<file path="config.mk">
export PLATFORM = ihp-sg13g2
export DESIGN_NAME = uart_rx_fifo
export DESIGN_NICKNAME = d
export VERILOG_FILES = /design/src/rtl/uart_rx_fifo.sv
export SDC_FILE = /design/constraint.sdc
export NUM_CORES = 1
export LEC_CHECK = 0
export BUFFER_PORTS_ARGS = -buffer_cell sg13g2_buf_2
export CORE_UTILIZATION = 45
export CTS_CLUSTER_SIZE = 6
export DETAILED_ROUTE_END_ITERATION = 16
export GPL_ROUTABILITY_DRIVEN = 0
export HOLD_SLACK_MARGIN = 0.08
export MAX_ROUTING_LAYER = Metal4
export SYNTH_ARGS = -nofsm -noshare
export SYNTH_HDL_FRONTEND = slang
export SYNTH_SLANG_ARGS = --single-unit
export TNS_END_PERCENT = 100
</file>
<file path="constraint.sdc">
create_clock -name clk -period 2.78 [get_ports clk]
set_input_delay 0.139 -clock clk [delete_from_list [all_inputs] [get_ports clk]]
set_output_delay 0.139 -clock clk [all_outputs]
set_load 0.02 [all_outputs]
</file>
<file path="src/rtl/uart_rx_fifo.sv">
// Receive-side byte FIFO for a UART: first-word-fall-through, sticky overrun, level and idle-timeout IRQs.
// Define UART_RX_FIFO_TIMEOUT_EN to build in the timeout counter/FSM; otherwise timeout_irq is tied low.
module uart_rx_fifo #(
  parameter int DEPTH     = 16,
  parameter int WATERMARK = 8,
  parameter int TIMEOUT   = 1000
) (
  input  logic                     clk,
  input  logic                     rst,
  input  logic [7:0]               in_data,
  input  logic                     in_valid,
  output logic [7:0]               out_data,
  output logic                     out_valid,
  input  logic                     out_ready,
  output logic [$clog2(DEPTH):0]   count,
  output logic                     full,
  output logic                     empty,
  output logic                     overrun,
  input  logic                     clr_overrun,
  output logic                     level_irq,
  output logic                     timeout_irq
);

  localparam int AW = $clog2(DEPTH);
  localparam int CW = AW + 1;

  if (DEPTH < 2 || DEPTH > 256 || (DEPTH & (DEPTH - 1)) != 0) begin : g_bad_depth
    $error("uart_rx_fifo: DEPTH must be a power of 2 in 2..256");
  end
  if (WATERMARK < 1 || WATERMARK > DEPTH) begin : g_bad_wm
    $error("uart_rx_fifo: WATERMARK must be in 1..DEPTH");
  end
  if (TIMEOUT < 2) begin : g_bad_to
    $error("uart_rx_fifo: TIMEOUT must be at least 2");
  end

  logic [7:0]    mem [DEPTH];
  logic [AW-1:0] wr_ptr;
  logic [AW-1:0] rd_ptr;
  logic [CW-1:0] count_nxt;
  logic          wr_en;
  logic          pop;
  logic          ovr_set;

  assign empty     = (count == '0);
  assign full      = (count == CW'(DEPTH));
  assign out_valid = !empty;
  assign out_data  = empty ? 8'h00 : mem[rd_ptr];

  // A pop frees the slot in the same edge, so a full FIFO still accepts a write alongside it.
  assign pop     = out_valid && out_ready;
  assign wr_en   = in_valid && (!full || pop);
  assign ovr_set = in_valid && full && !pop;

  always_comb begin
    count_nxt = count;
    case ({wr_en, pop})
      2'b10:   count_nxt = count + 1'b1;
      2'b01:   count_nxt = count - 1'b1;
      default: count_nxt = count;
    endcase
  end

  always_ff @(posedge clk) begin
    if (wr_en) mem[wr_ptr] <= in_data;
  end

  always_ff @(posedge clk or posedge rst) begin
    if (rst) begin
      wr_ptr    <= '0;
      rd_ptr    <= '0;
      count     <= '0;
      overrun   <= 1'b0;
      level_irq <= 1'b0;
    end else begin
      if (wr_en) wr_ptr <= wr_ptr + 1'b1;
      if (pop)   rd_ptr <= rd_ptr + 1'b1;
      count <= count_nxt;
      // Set beats clear so a drop in the clearing cycle is never lost.
      if (ovr_set)          overrun <= 1'b1;
      else if (clr_overrun) overrun <= 1'b0;
      level_irq <= (count >= CW'(WATERMARK));
    end
  end

`ifdef UART_RX_FIFO_TIMEOUT_EN
  localparam int TW = $clog2(TIMEOUT);

  typedef enum logic [1:0] {IDLE, COUNTING, EXPIRED} to_state_t;

  to_state_t     state;
  to_state_t     state_nxt;
  logic [TW-1:0] to_cnt;
  logic [TW-1:0] to_cnt_nxt;

  always_comb begin
    state_nxt  = state;
    to_cnt_nxt = to_cnt;
    case (state)
      IDLE: begin
        if (wr_en) begin
          state_nxt  = COUNTING;
          to_cnt_nxt = '0;
        end
      end
      COUNTING: begin
        if (wr_en || pop)                    to_cnt_nxt = '0;
        else if (to_cnt == TW'(TIMEOUT - 1)) state_nxt  = EXPIRED;
        else                                 to_cnt_nxt = to_cnt + 1'b1;
      end
      EXPIRED: begin
        if (wr_en || pop) begin
          state_nxt  = COUNTING;
          to_cnt_nxt = '0;
        end
      end
      default: state_nxt = IDLE;
    endcase
    // Draining the FIFO overrides everything: nothing left to time out on.
    if (count_nxt == '0) begin
      state_nxt  = IDLE;
      to_cnt_nxt = '0;
    end
  end

  always_ff @(posedge clk or posedge rst) begin
    if (rst) begin
      state  <= IDLE;
      to_cnt <= '0;
    end else begin
      state  <= state_nxt;
      to_cnt <= to_cnt_nxt;
    end
  end

  assign timeout_irq = (state == EXPIRED);
`else
  assign timeout_irq = 1'b0;
`endif

endmodule

</file>
==> results.txt, run 1 <==
----------------------------------------------------
[Flow run]
  Count of maximum capacitance violations ... 0

[Placed design]
  Post-placement setup slack ... 1.187 ns
  Post-Place Cells ... 628
  Total of buffers placed on input and output ports ... 30
  Estimated wirelength of the detail-placed design ... 15090 microns
  Post-place instance area ... 13330 sq um

[Final layout]
  Number of inserted filler cells in the final layout ... 1344
  Most common cell after layout, fill and taps aside ... sg13g2_dfrbpq_1
  # diodes ... 0
  Most used cells in the layout excluding fill and tap cells ... sg13g2_dfrbpq_1 (143), sg13g2_mux2_1 (137), sg13g2_tiehi (128)
  Final net count ... 699
  Final instance area ... 15030 sq um
  Share of layout cells above drive strength 1 ... 12.30%
  Non-filler cells, final ... 699
  Post-synthesis to final-layout area growth ... 20.44%

[Timing]
  Setup violators final ... 0
  Peak Freq ... 513.6 MHz
  Relative slew margins ... 73.80%
  Tcrit/Tclk final ... 70.03%
  Number of hold violations in the final report ... 0
  Worst hold slack across all endpoints ... 0.1008 ns
  Number of pins exceeding their max-slew limit in the final report ... 0
  Max-fanout violation count ... 1
  Transition at the pin with the smallest max-transition slack ... 0.6569 ns
  Unrepaired setup endpoints after global routing ... false
  Accumulated negative setup slack ... 0 ns
  Clock period minus worst slack ... 1.947 ns
  Clk_skew ... 0.007178 ns
  Fin worst setup slack ... 0.8330 ns

[Pwr]
  Sequential fraction of design power ... 48.0%
  Combinational fraction of design power ... 26.0%
  Net switching component of the power ... 0.002150 W
  Leakage power ... 864.5 nW
  VDD IR max ... 0.005014 V
  Clock share of power ... 26.1%
  Switching part of the total ... 22.67%
  Power per standard cell area ... 630.8 nW/um^2
  Internal power ... 0.007331 W

[Floorplanning]
  Count of inserted tapcells ... 0
  I/O pin cnt ... 32
  Die outline area ... 40610 sq um
  X dimension of the die ... 201.5 microns
  Overall die height ... 201.5 microns
  Core area ... 26990 sq um
  Initial core utilization ... 46.23%
  Number of cell rows ... 43

[Worst setup path]
  Cell depth of the worst flop-to-flop path ... 4
  Element type at the critical path end ... output port
  R2R setup slack ... 1.26 ns
  Category of the most critical setup path ... reg -> out
  Worst endpoint required time ... 2.64 ns
  Crit path launch ... rd_ptr[1]
  Arrival time of data at the critical path endpoint ... 1.81 ns
  Max FO, Critical Path ... 7
  Crit path capture ... out_data[4]
  Worst R2R Start ... count[1]
  Reg-to-reg endpoint ... mem[7][5]
  Setup crit start kind ... register

[Drt]
  Detailed-routed wire length on Metal3 ... 9682 microns
  Post-route ant nets ... 0
  Overall via count from detail_route ... 4114
  Post-route Metal2 wirelength ... 11150 microns
  Drt wl/cell ... 30.26 microns
  Final Routed Wirelength ... 21150 microns
  Remaining routing DRC violations ... 0
  Metal4 WL ... 316 microns
  Initial DRC count ... 164
  Number of vias per cell ... 5.886
  Initial DRT Pass Iterations ... 4
  Top layer reached by signal wires ... Metal4

[Clock tree]
  Clock buffers created by TritonCTS ... 49
  Htree depth ... 5
  Number of clock sinks ... 143
  TritonCTS clock tree ... built
  Number of buffers inserted by post-CTS setup repair ... 0
  Register clock-pin slew on the reported worst setup and hold paths ... 0.03 ns
  Clock root cell ... sg13g2_buf_8
  Cts hold-fix bufs ... 7
  Clock latency on the worst-skew pair ... 0.37 ns
  Maximum clock insertion buffer count ... 3
  Number of gates resized after CTS ... 0

[Synthesis]
  Netlist area before placement ... 12480 sq um
  Number of standard cells after synthesis ... 484
  Unique cell type count in the Yosys netlist ... 29
  Count of warnings emitted by yosys ... 1
  Post-synthesis register bit count ... 143
  Seq/Total Area, Yosys ... 56.14%
  Avg Synthesized Cell Area ... 25.78 sq um

[Global routing]
  Global-route wire length before repair ... 32660 microns
  Vias in the first global route ... 4607
  Maximum number of pins on one net before global-route repair ... 17
  Global routing usage summed across all routing layers ... 10.10%
  Initial antenna violation count ... 0
  Total congestion overflow after global routing ... 0

[Run status]
  Run status ... complete, but fails checks
  Violated checks ... max-fanout violations

[Hold path]
  Worst min-delay path category ... in -> async

----------------------------------------------------
routing by layer:
layer	up-vias	global-route usage, %
Metal1	2168	-
Metal4	0	0
Metal5	-	-
Metal2	1912	17.68
Metal3	34	12.08
critical path: stages (launching register included):
cell and delay [ns]:
sg13g2_dfrbpq_1 0.18, sg13g2_buf_1 0.21, sg13g2_buf_1 0.31, sg13g2_mux4_1 0.30
sg13g2_mux2_1 0.13, sg13g2_o21ai_1 0.12, sg13g2_a21oi_1 0.07, sg13g2_buf_2 0.12
logic make-up after synthesis:
family          share of synthesized area [%]
compound gates                          2.762
mux                                     29.69
xor+xnor                                1.163
flops                                   56.14
buf+inv                                 5.423
simple gates                            4.711
other cells                            0.1163
metrics by stage:
step | total power, W | util [%]
2_1_floorplan | 0.006450 | -
3_3_place_gp | 0.006962 | 49.38
3_5_place_dp | 0.007025 | 49.38
4_1_cts | 0.009524 | 55.68
5_1_grt | 0.009881 | 55.68
6_report | 0.009482 | 55.68
cell usage after synthesis, drive strengths merged:
master  count  share of area [%]
dfrbpq    143                 56
nor2b       5               0.36
nor4        1               0.17
mux4       32                9.8
xnor2       9                1.0
nand2b     11               0.80
nand2      14               0.81
mux2      137                 20
a21oi      13                1.1
nand3b      2               0.20
inv         8               0.35
o21ai      19                1.4
tiehi       1              0.058
nor3        4               0.29
buf        53                5.1
nand3       9               0.65
nor2        3               0.17
nand4       2               0.17
a22oi       3               0.26
or2         2               0.15
xor2        1               0.12
tielo       1              0.058
and2        9               0.65
or4         2               0.26
sequential cells by signal (all words and copies together) (netlist names):
signal and cells:
wr_ptr 4, count 5, rd_ptr 4, overrun 1
level_irq 1, mem 128
final cells by class:
class	count	area, sq um	area share, %
Clock buffer	49	1504	10.01
Inverter	8	43.55	0.2897
Sequential cell	143	7005	46.61
Clock inverter	15	81.65	0.5432
Multi-Input combinational cell	278	4783	31.82
Timing Repair Buffer	77	676.8	4.503
Tie cell	129	936.2	6.229
power groups by stage:
stage                     clock [W]  combinational, W  sequential, W
final                       0.00247           0.00246        0.00455
after global routing        0.00260           0.00265        0.00463
after CTS                   0.00249           0.00248        0.00455
after detailed placement          0           0.00245        0.00457
after global placement            0           0.00241        0.00455
after floorplan                   0           0.00203        0.00442
how the worst min path moves through the flow:
stage / from / end / slack (ns) / cells after the start
after floorplan: wr_ptr[1] / wr_ptr[1] / 0.29 / 1
after global placement: wr_ptr[1] / wr_ptr[1] / 0.31 / 1
after detailed placement: mem[8][6] / mem[8][6] / 0.31 / 1
after CTS: rst / count[1] / 0.08 / 2
after global routing: rst / count[1] / 0.09 / 2
final: rst / count[1] / 0.10 / 2
(Power assumes the default switching activity.)
==> run 2, diff against run 1 <==
--- a/config.mk
+++ b/config.mk
@@ -5,6 +5,7 @@
 export SDC_FILE = /design/constraint.sdc
 export NUM_CORES = 1
 export LEC_CHECK = 0
+export ABC_AREA = 1
 export BUFFER_PORTS_ARGS = -buffer_cell sg13g2_buf_2
 export CORE_UTILIZATION = 45
 export CTS_CLUSTER_SIZE = 6
@@ -12,6 +13,7 @@
 export GPL_ROUTABILITY_DRIVEN = 0
 export HOLD_SLACK_MARGIN = 0.08
 export MAX_ROUTING_LAYER = Metal4
+export PLACE_DENSITY = 0.66
 export SYNTH_ARGS = -nofsm -noshare
 export SYNTH_HDL_FRONTEND = slang
 export SYNTH_SLANG_ARGS = --single-unit
==> constraint.sdc (replaced) <==
create_clock -name clk -period 1.58 [get_ports clk]
set_input_delay 0.079 -clock clk [delete_from_list [all_inputs] [get_ports clk]]
set_output_delay 0.079 -clock clk [all_outputs]
set_load 0.02 [all_outputs]
==> results.txt, run 2 <==
----------------------------------------------------
[Pwr]
  Net switching component of the power ... 0.004585 W (+110%)
  Internal power ... 0.01232 W (+68%)
  Switching part of the total ... 27.13% (+4.5 points)
  VDD IR max ... 0.01570 V (+210%)
  Leakage power ... 795.2 nW (-8.0%)
  Combinational fraction of design power ... 28.0% (+2.0 points)
  Total chip power ... 0.01690 W (+78%)
  Sequential fraction of design power ... 46.3% (-1.7 points)
  Clock share of power ... 25.8% (-0.3 points)
  Power per standard cell area ... 1058 nW/um^2 (+68%)

[Worst setup path]
  Worst endpoint required time ... 1.50 ns (-1.14 ns)
  Arrival time of data at the critical path endpoint ... 1.46 ns (-0.35 ns)
  Category of the most critical setup path ... reg -> out
  Setup crit start kind ... register
  Max FO, Critical Path ... 8 (+1)
  Element type at the critical path end ... output port

[Floorplanning]
  Count of inserted tapcells ... 0 (unchanged)
  Die outline area ... 40480 sq um (-0.34%)
  Core area ... 26920 sq um (-0.29%)
  I/O pin cnt ... 32 (unchanged)
  Overall die height ... 201.2 microns (-0.17%)
  X dimension of the die ... 201.2 microns (-0.17%)
  Initial core utilization ... 46.17% (-0.055 points)
  Number of cell rows ... 43 (unchanged)

[Timing]
  Transition at the pin with the smallest max-transition slack ... 0.3705 ns (-0.2864 ns)
  Unrepaired setup endpoints after global routing ... true
  Clock period minus worst slack ... 1.539 ns
  Clk_skew ... 0.008700 ns (+0.001522 ns)
  Number of hold violations in the final report ... 0 (unchanged)
  Peak Freq ... 649.8 MHz
  Fin worst setup slack ... 0.04113 ns (-0.7919 ns)
  Number of pins exceeding their max-slew limit in the final report ... 0 (unchanged)
  Max-fanout violation count ... 1 (unchanged)
  Worst hold slack across all endpoints ... 0.09646 ns (-0.004364 ns)
  Setup violators final ... 0 (unchanged)
  Tcrit/Tclk final ... 97.40%
  Relative slew margins ... 85.22% (+11 points)

[Synthesis]
  Seq/Total Area, Yosys ... 56.37% (+0.23 points)
  Most used standard cell by instance count after synthesis ... sg13g2_nand2_1
  Biggest area contributors in the synthesized netlist ... sg13g2_dfrbpq_1 (56%), sg13g2_o21ai_1 (9.9%), sg13g2_nand2_1 (9.3%)
  Post-synthesis register bit count ... 143 (unchanged)
  Count of warnings emitted by yosys ... 1 (unchanged)
  Cell taking the most area after synthesis ... sg13g2_dfrbpq_1
  Number of standard cells after synthesis ... 758 (+57%)
  Most frequent cells after synthesis ... sg13g2_nand2_1 (159), sg13g2_dfrbpq_1 (143), sg13g2_o21ai_1 (135), sg13g2_nand3_1 (82), sg13g2_nand2b_1 (67)
  Most used flip-flop cell after synthesis ... sg13g2_dfrbpq_1
  Area share of the largest cell type after synthesis ... 56.37% (+0.23 points)
  Netlist area before placement ... 12430 sq um (-0.41%)
  Unique cell type count in the Yosys netlist ... 25 (-14%)
  Avg Synthesized Cell Area ... 16.40 sq um (-36%)

[Final layout]
  # diodes ... 0 (unchanged)
  Final instance area ... 15970 sq um (+6.3%)
  Share of layout cells above drive strength 1 ... 14.85% (+2.5 points)
  Final net count ... 1037 (+48%)
  Max reg flops ... 128 (unchanged)
  Largest regs ... mem x128, count x5
  Non-filler cells, final ... 1037 (+48%)
  Post-synthesis to final-layout area growth ... 28.50%
  Register ranked first by flip-flop count ... mem
  Most common cell after layout, fill and taps aside ... sg13g2_nand2_1
  Most used cells in the layout excluding fill and tap cells ... sg13g2_nand2_1 (158), sg13g2_dfrbpq_1 (141), sg13g2_o21ai_1 (135)

[Clock tree]
  Clock buffers created by TritonCTS ... 49 (unchanged)
  Htree depth ... 5 (unchanged)
  Clock root cell ... sg13g2_buf_8
  Maximum clock insertion buffer count ... 3 (unchanged)
  Clock latency on the worst-skew pair ... 0.37 ns (about the same)
  Register clock-pin slew on the reported worst setup and hold paths ... 0.02 ns (about the same)
  Number of clock sinks ... 143 (unchanged)
  TritonCTS clock tree ... built

[Drt]
  Number of vias per cell ... 5.535 (-6.0%)
  Metal4 WL ... 731 microns (+130%)
  Final Routed Wirelength ... 25640 microns (+21%)
  Overall via count from detail_route ... 5740 (+40%)
  Remaining routing DRC violations ... 0 (unchanged)
  Initial DRT Pass Iterations ... 4 (unchanged)
  Detailed-routed wire length on Metal3 ... 11740 microns (+21%)
  Initial DRC count ... 275 (+68%)
  Post-route Metal2 wirelength ... 13170 microns (+18%)
  Drt wl/cell ... 24.73 microns (-18%)
  Post-route ant nets ... 0 (unchanged)

[Placed design]
  Post-Place Cells ... 953 (+52%)
  Total of buffers placed on input and output ports ... 30 (unchanged)
  Post-placement setup slack ... 0.1512 ns (-1.035 ns)
  Estimated wirelength of the detail-placed design ... 19000 microns (+26%)
  Post-place instance area ... 13790 sq um (+3.5%)

[Flow run]
  Count of maximum capacitance violations ... 0 (unchanged)

[Global routing]
  Total congestion overflow after global routing ... 0 (unchanged)
  Vias in the first global route ... 5870 (+27%)
  Metal3 track utilization from global routing ... 14.41% (+2.3 points)
  Global-route wire length before repair ... 39280 microns (+20%)
  Global routing usage summed across all routing layers ... 12.01% (+1.9 points)
  Global-route layer with the greatest usage ... Metal2
  Maximum number of pins on one net before global-route repair ... 17 (unchanged)
  Global-route track usage on Metal4 ... 0.1106% (+0.11 points)
  Initial antenna violation count ... 0 (unchanged)
  Metal2 track demand over resource in global routing ... 20.85% (+3.2 points)

[Run status]
  Violated checks ... max-fanout violations
  Run status ... complete, but fails checks

[Hold path]
  Worst min-delay path category ... in -> async

----------------------------------------------------
run 2: changes by cell type after synthesis, moves of 8 or more:
cell	previous run	this run
sg13g2_nand3_1	9	82
sg13g2_nand2_1	14	159
sg13g2_o21ai_1	19	135
sg13g2_mux2_1	137	0
sg13g2_a22oi_1	3	11
sg13g2_inv_1	8	25
sg13g2_nand2_2	0	18
sg13g2_nand2b_1	11	67
sg13g2_mux4_1	32	0
sg13g2_a21oi_1	9	30
sg13g2_and2_1	9	1
run 2: path summary, 6_finish.rpt:
kind,startpoint,to,slack (ns),cells after the start
min in group clk,in_data[7],mem[5][7],0.14,4
hold reg to reg,mem[9][7],mem[9][7],0.28,2
setup reg to reg,count[0],mem[12][2],0.15,10
setup / recovery,rd_ptr[0],out_data[5],0.04,8
max in group asynchronous,rst,rd_ptr[0],1.17,3
hold / removal,rst,overrun,0.1,2
run 2: timing repair:
item	in CTS	in global routing
endpoints found under the setup margin	8	8
pin swaps	1	22
hold buffers	11	0
hold endpoints to repair	16	0
resized for setup	27	40
setup buffers	1	8
gates cloned	0	0
run 2: power by group through the flow:
stage | Sequential (W) | Clock, W | Combinational (W)
finish | 0.00782 | 0.00436 | 0.00473
global placement | 0.00780 | 0 | 0.00398
CTS | 0.00780 | 0.00439 | 0.00424
global route | 0.00794 | 0.00458 | 0.00522
floorplan | 0.00762 | 0 | 0.00284
detailed placement | 0.00783 | 0 | 0.00404
run 2: logic make-up after synthesis:
family	count (synthesis)	synth area share (%)
DFF	143	56.37
xor gates and xnor gates	11	1.285
other	2	0.1168
AOI/OAI and AO/OA	177	13.12
and+or+nand+nor	350	23.75
buffers and inverters	75	5.358
run 2: metal layers:
metal   vias to the layer above  share of wire, %
Metal3                      102                46
Metal4                        0               2.9
Metal2                     2582                51
Metal5                        -                 0
Metal1                     3056                 -
run 2: worst max-delay path, stage by stage (launching register included):
cell and delay [ns]:
sg13g2_dfrbpq_2 0.24, sg13g2_buf_8 0.11, sg13g2_buf_2 0.11, sg13g2_nand2b_1 0.05, sg13g2_nand3_1 0.12, sg13g2_nand3_1 0.09
sg13g2_nand3_1 0.12, sg13g2_a21oi_2 0.15, sg13g2_buf_8 0.11
run 2: stage by stage:
stage / setup TNS, ns / util, %
final: 0 / 59.33
after CTS: 0 / 58.20
after global routing: -0.3243 / 59.33
after detailed placement: 0 / 51.24
after floorplan: 0 / -
after global placement: 0 / 51.24
run 2: final cells by class:
type                    count  area, sq um
tie cells                 129        936.2
clock inverters            15        81.65
multi-input cells         538         4783
flip-flops and latches    143         7009
fillers                  1408        10950
repair buffers            137         1468
inverters                  26        188.7
clock buffers              49         1504
==> run 3, diff against run 2 <==
--- a/config.mk
+++ b/config.mk
@@ -13,7 +13,6 @@
 export GPL_ROUTABILITY_DRIVEN = 0
 export HOLD_SLACK_MARGIN = 0.08
 export MAX_ROUTING_LAYER = Metal4
-export PLACE_DENSITY = 0.66
 export SYNTH_ARGS = -nofsm -noshare
 export SYNTH_HDL_FRONTEND = slang
 export SYNTH_SLANG_ARGS = --single-unit
==> constraint.sdc (replaced) <==
create_clock -name clk -period 1.81 [get_ports clk]
set_input_delay 0.0905 -clock clk [delete_from_list [all_inputs] [get_ports clk]]
set_output_delay 0.0905 -clock clk [all_outputs]
set_load 0.02 [all_outputs]
==> results.txt, run 3 (synthesis gave the netlist of run 2 again) <==
----------------------------------------------------
[Final layout]
  Register area ... 7007 sq um (about the same)
  Final net count ... 1028 (-0.87%)
  Largest regs ... mem x128, count x5
  Register ranked first by flip-flop count ... mem
  End-of-flow core utilization ... 57.94% (-1.4 points)
  Share of layout cells above drive strength 1 ... 12.35% (-2.5 points)
  Most common cell after layout, fill and taps aside ... sg13g2_nand2_1
  Most used cells in the layout excluding fill and tap cells ... sg13g2_nand2_1 (159), sg13g2_dfrbpq_1 (142), sg13g2_o21ai_1 (135)
  Area of the multi-input gates ... 4752 sq um (-0.65%)
  # diodes ... 0 (unchanged)
  Number of inserted filler cells in the final layout ... 1453 (+3.2%)
  Post-synthesis to final-layout area growth ... 25.49%
  Final instance area ... 15600 sq um (-2.3%)
  Max reg flops ... 128 (unchanged)

[Worst setup path]
  Reg-to-reg endpoint ... mem[5][0]
  Cell depth of the worst flop-to-flop path ... 9 (-1)
  Crit path capture ... out_data[4]
  Cell breakdown of the critical path ... nand2_1, inv_2, buf_4, buf_2, a22oi_1, nand3_1, nand3_1, a21oi_1, buf_2
  Arrival time of data at the critical path endpoint ... 1.58 ns (+0.12 ns)
  CP peak stage delay ... 0.23 ns (about the same)
  Category of the most critical setup path ... reg -> out
  Worst endpoint required time ... 1.72 ns (+0.22 ns)
  Worst R2R Start ... count[0]
  Element type at the critical path end ... output port
  R2R setup slack ... 0.33 ns (+0.18 ns)
  Slowest stage cell on the critical path ... sg13g2_dfrbpq_2
  Setup crit start kind ... register
  Max FO, Critical Path ... 7 (-1)
  Crit path launch ... rd_ptr[0]

[Floorplanning]
  Number of cell rows ... 43 (unchanged)
  Die outline area ... 40480 sq um (unchanged)
  Core area ... 26920 sq um (unchanged)
  I/O pin cnt ... 32 (unchanged)
  Initial core utilization ... 46.17% (unchanged)
  Overall die height ... 201.2 microns (unchanged)
  X dimension of the die ... 201.2 microns (unchanged)
  Count of inserted tapcells ... 0 (unchanged)

[Pwr]
  Net switching component of the power ... 0.003897 W (-15%)
  Switching part of the total ... 27.36% (+0.23 points)
  Clock share of power ... 26.6% (+0.8 points)
  Leakage power ... 805.9 nW (+1.3%)
  Combinational fraction of design power ... 25.4% (-2.6 points)
  VDD IR max ... 0.01988 V (+27%)
  Power per standard cell area ... 913.3 nW/um^2 (-14%)
  Sequential fraction of design power ... 48.0% (+1.7 points)
  Total chip power ... 0.01424 W (-16%)
  Internal power ... 0.01035 W (-16%)

[Global routing]
  Global-route wire length before repair ... 39490 microns (+0.55%)
  Initial antenna violation count ... 0 (unchanged)
  Global routing usage summed across all routing layers ... 12.10% (+0.091 points)
  Vias in the first global route ... 6013 (+2.4%)
  Maximum number of pins on one net before global-route repair ... 17 (unchanged)
  Total congestion overflow after global routing ... 0 (unchanged)

[Timing]
  Max-fanout violation count ... 1 (unchanged)
  Tcrit/Tclk final ... 92.29%
  Clk_skew ... 0.006509 ns (-0.002191 ns)
  Relative slew margins ... 82.91% (-2.3 points)
  Transition at the pin with the smallest max-transition slack ... 0.4286 ns (+0.05810 ns)
  Number of hold violations in the final report ... 0 (unchanged)
  Accumulated negative setup slack ... 0 ns (unchanged)
  Clock period minus worst slack ... 1.670 ns
  Setup violators final ... 0 (unchanged)
  Peak Freq ... 598.7 MHz
  Unrepaired setup endpoints after global routing ... false
  Number of pins exceeding their max-slew limit in the final report ... 0 (unchanged)

[Clock tree]
  Maximum clock insertion buffer count ... 3 (unchanged)
  Register clock-pin slew on the reported worst setup and hold paths ... 0.02 ns (about the same)
  Clock latency on the worst-skew pair ... 0.37 ns (about the same)
  Number of clock sinks ... 143 (unchanged)
  Clock root cell ... sg13g2_buf_8
  TritonCTS clock tree ... built
  Htree depth ... 5 (unchanged)
  Clock buffers created by TritonCTS ... 49 (unchanged)

[Drt]
  Initial DRC count ... 292 (+6.2%)
  Number of vias per cell ... 5.594 (+1.1%)
  Drt wl/cell ... 24.74 microns (about the same)
  Overall via count from detail_route ... 5751 (+0.19%)
  Remaining routing DRC violations ... 0 (unchanged)
  Initial DRT Pass Iterations ... 4 (unchanged)
  Final Routed Wirelength ... 25430 microns (-0.82%)
  Post-route ant nets ... 0 (unchanged)

[Hold path]
  Worst min-delay path category ... in -> async

[Run status]
  Violated checks ... max-fanout violations
  Run status ... complete, but fails checks

[Placed design]
  Total of buffers placed on input and output ports ... 30 (unchanged)
  Estimated wirelength of the detail-placed design ... 19160 microns (+0.83%)
  Post-place instance area ... 13760 sq um (-0.26%)

[Flow run]
  Count of maximum capacitance violations ... 0 (unchanged)

----------------------------------------------------
run 3: critical path: cells and delay by family, from the launching register on:
family	cells	cell delay (ns)
DFF	1	0.23
AOI/OAI and AO/OA	2	0.21
and+or+nand+nor	3	0.30
buffers and inverters	4	0.45
run 3: layout make-up:
| class | instances | share of cell area, % |
|---|---|---|
| Clock buffer | 49 | 9.644 |
| Multi-Input combinational cell | 538 | 30.47 |
| Inverter | 26 | 1.128 |
| Sequential cell | 143 | 44.93 |
| Timing Repair Buffer | 128 | 7.306 |
| Clock inverter | 15 | 0.5235 |
| Tie cell | 129 | 6.003 |
run 3: metal layers:
metal | GRT usage (%) | up-vias | wire length, microns
Metal1 | - | 3044 | -
Metal2 | 20.84 | 2600 | 12530
Metal3 | 14.68 | 107 | 12060
Metal5 | - | - | 0
Metal4 | 0.07743 | 0 | 847
run 3: power by group through the flow:
| stage | Combinational (W) | Clock (W) | Sequential (W) |
|---|---|---|---|
| after floorplan | 0.00248 | 0 | 0.00665 |
| after global placement | 0.00343 | 0 | 0.00685 |
| after detailed placement | 0.00348 | 0 | 0.00687 |
| after CTS | 0.00353 | 0.00384 | 0.00684 |
| after global routing | 0.00404 | 0.00401 | 0.00696 |
| final | 0.00361 | 0.00380 | 0.00684 |
run 3: per-stage QoR:
stage | setup WS, ns | cells | hold WS [ns]
detailed placement | 0.3713 | 951 | 0.2790
global route | 0.03497 | 1028 | 0.1163
floorplan | 0.5627 | 885 | 0.2131
global placement | 0.3892 | 951 | 0.2750
CTS | 0.02806 | 1027 | 0.09489
finish | 0.1396 | 1028 | 0.1171
run 3: how the worst min path moves through the flow:
stage / slack [ns] / to / from
2_1_floorplan: 0.21 / overrun / in_valid
3_3_place_gp: 0.27 / mem[0][7] / mem[0][7]
3_5_place_dp: 0.28 / mem[5][7] / mem[5][7]
4_1_cts: 0.09 / count[4] / rst
5_1_grt: 0.12 / count[4] / rst
6_report: 0.12 / count[0] / rst
run 3: repair_timing:
action,CTS,global route
setup buffers,0,1
hold buffers,12,0
pin swaps,0,6
gates resized for setup,2,14
endpoints found under the setup margin,3,8
endpoints found under the hold margin,18,0
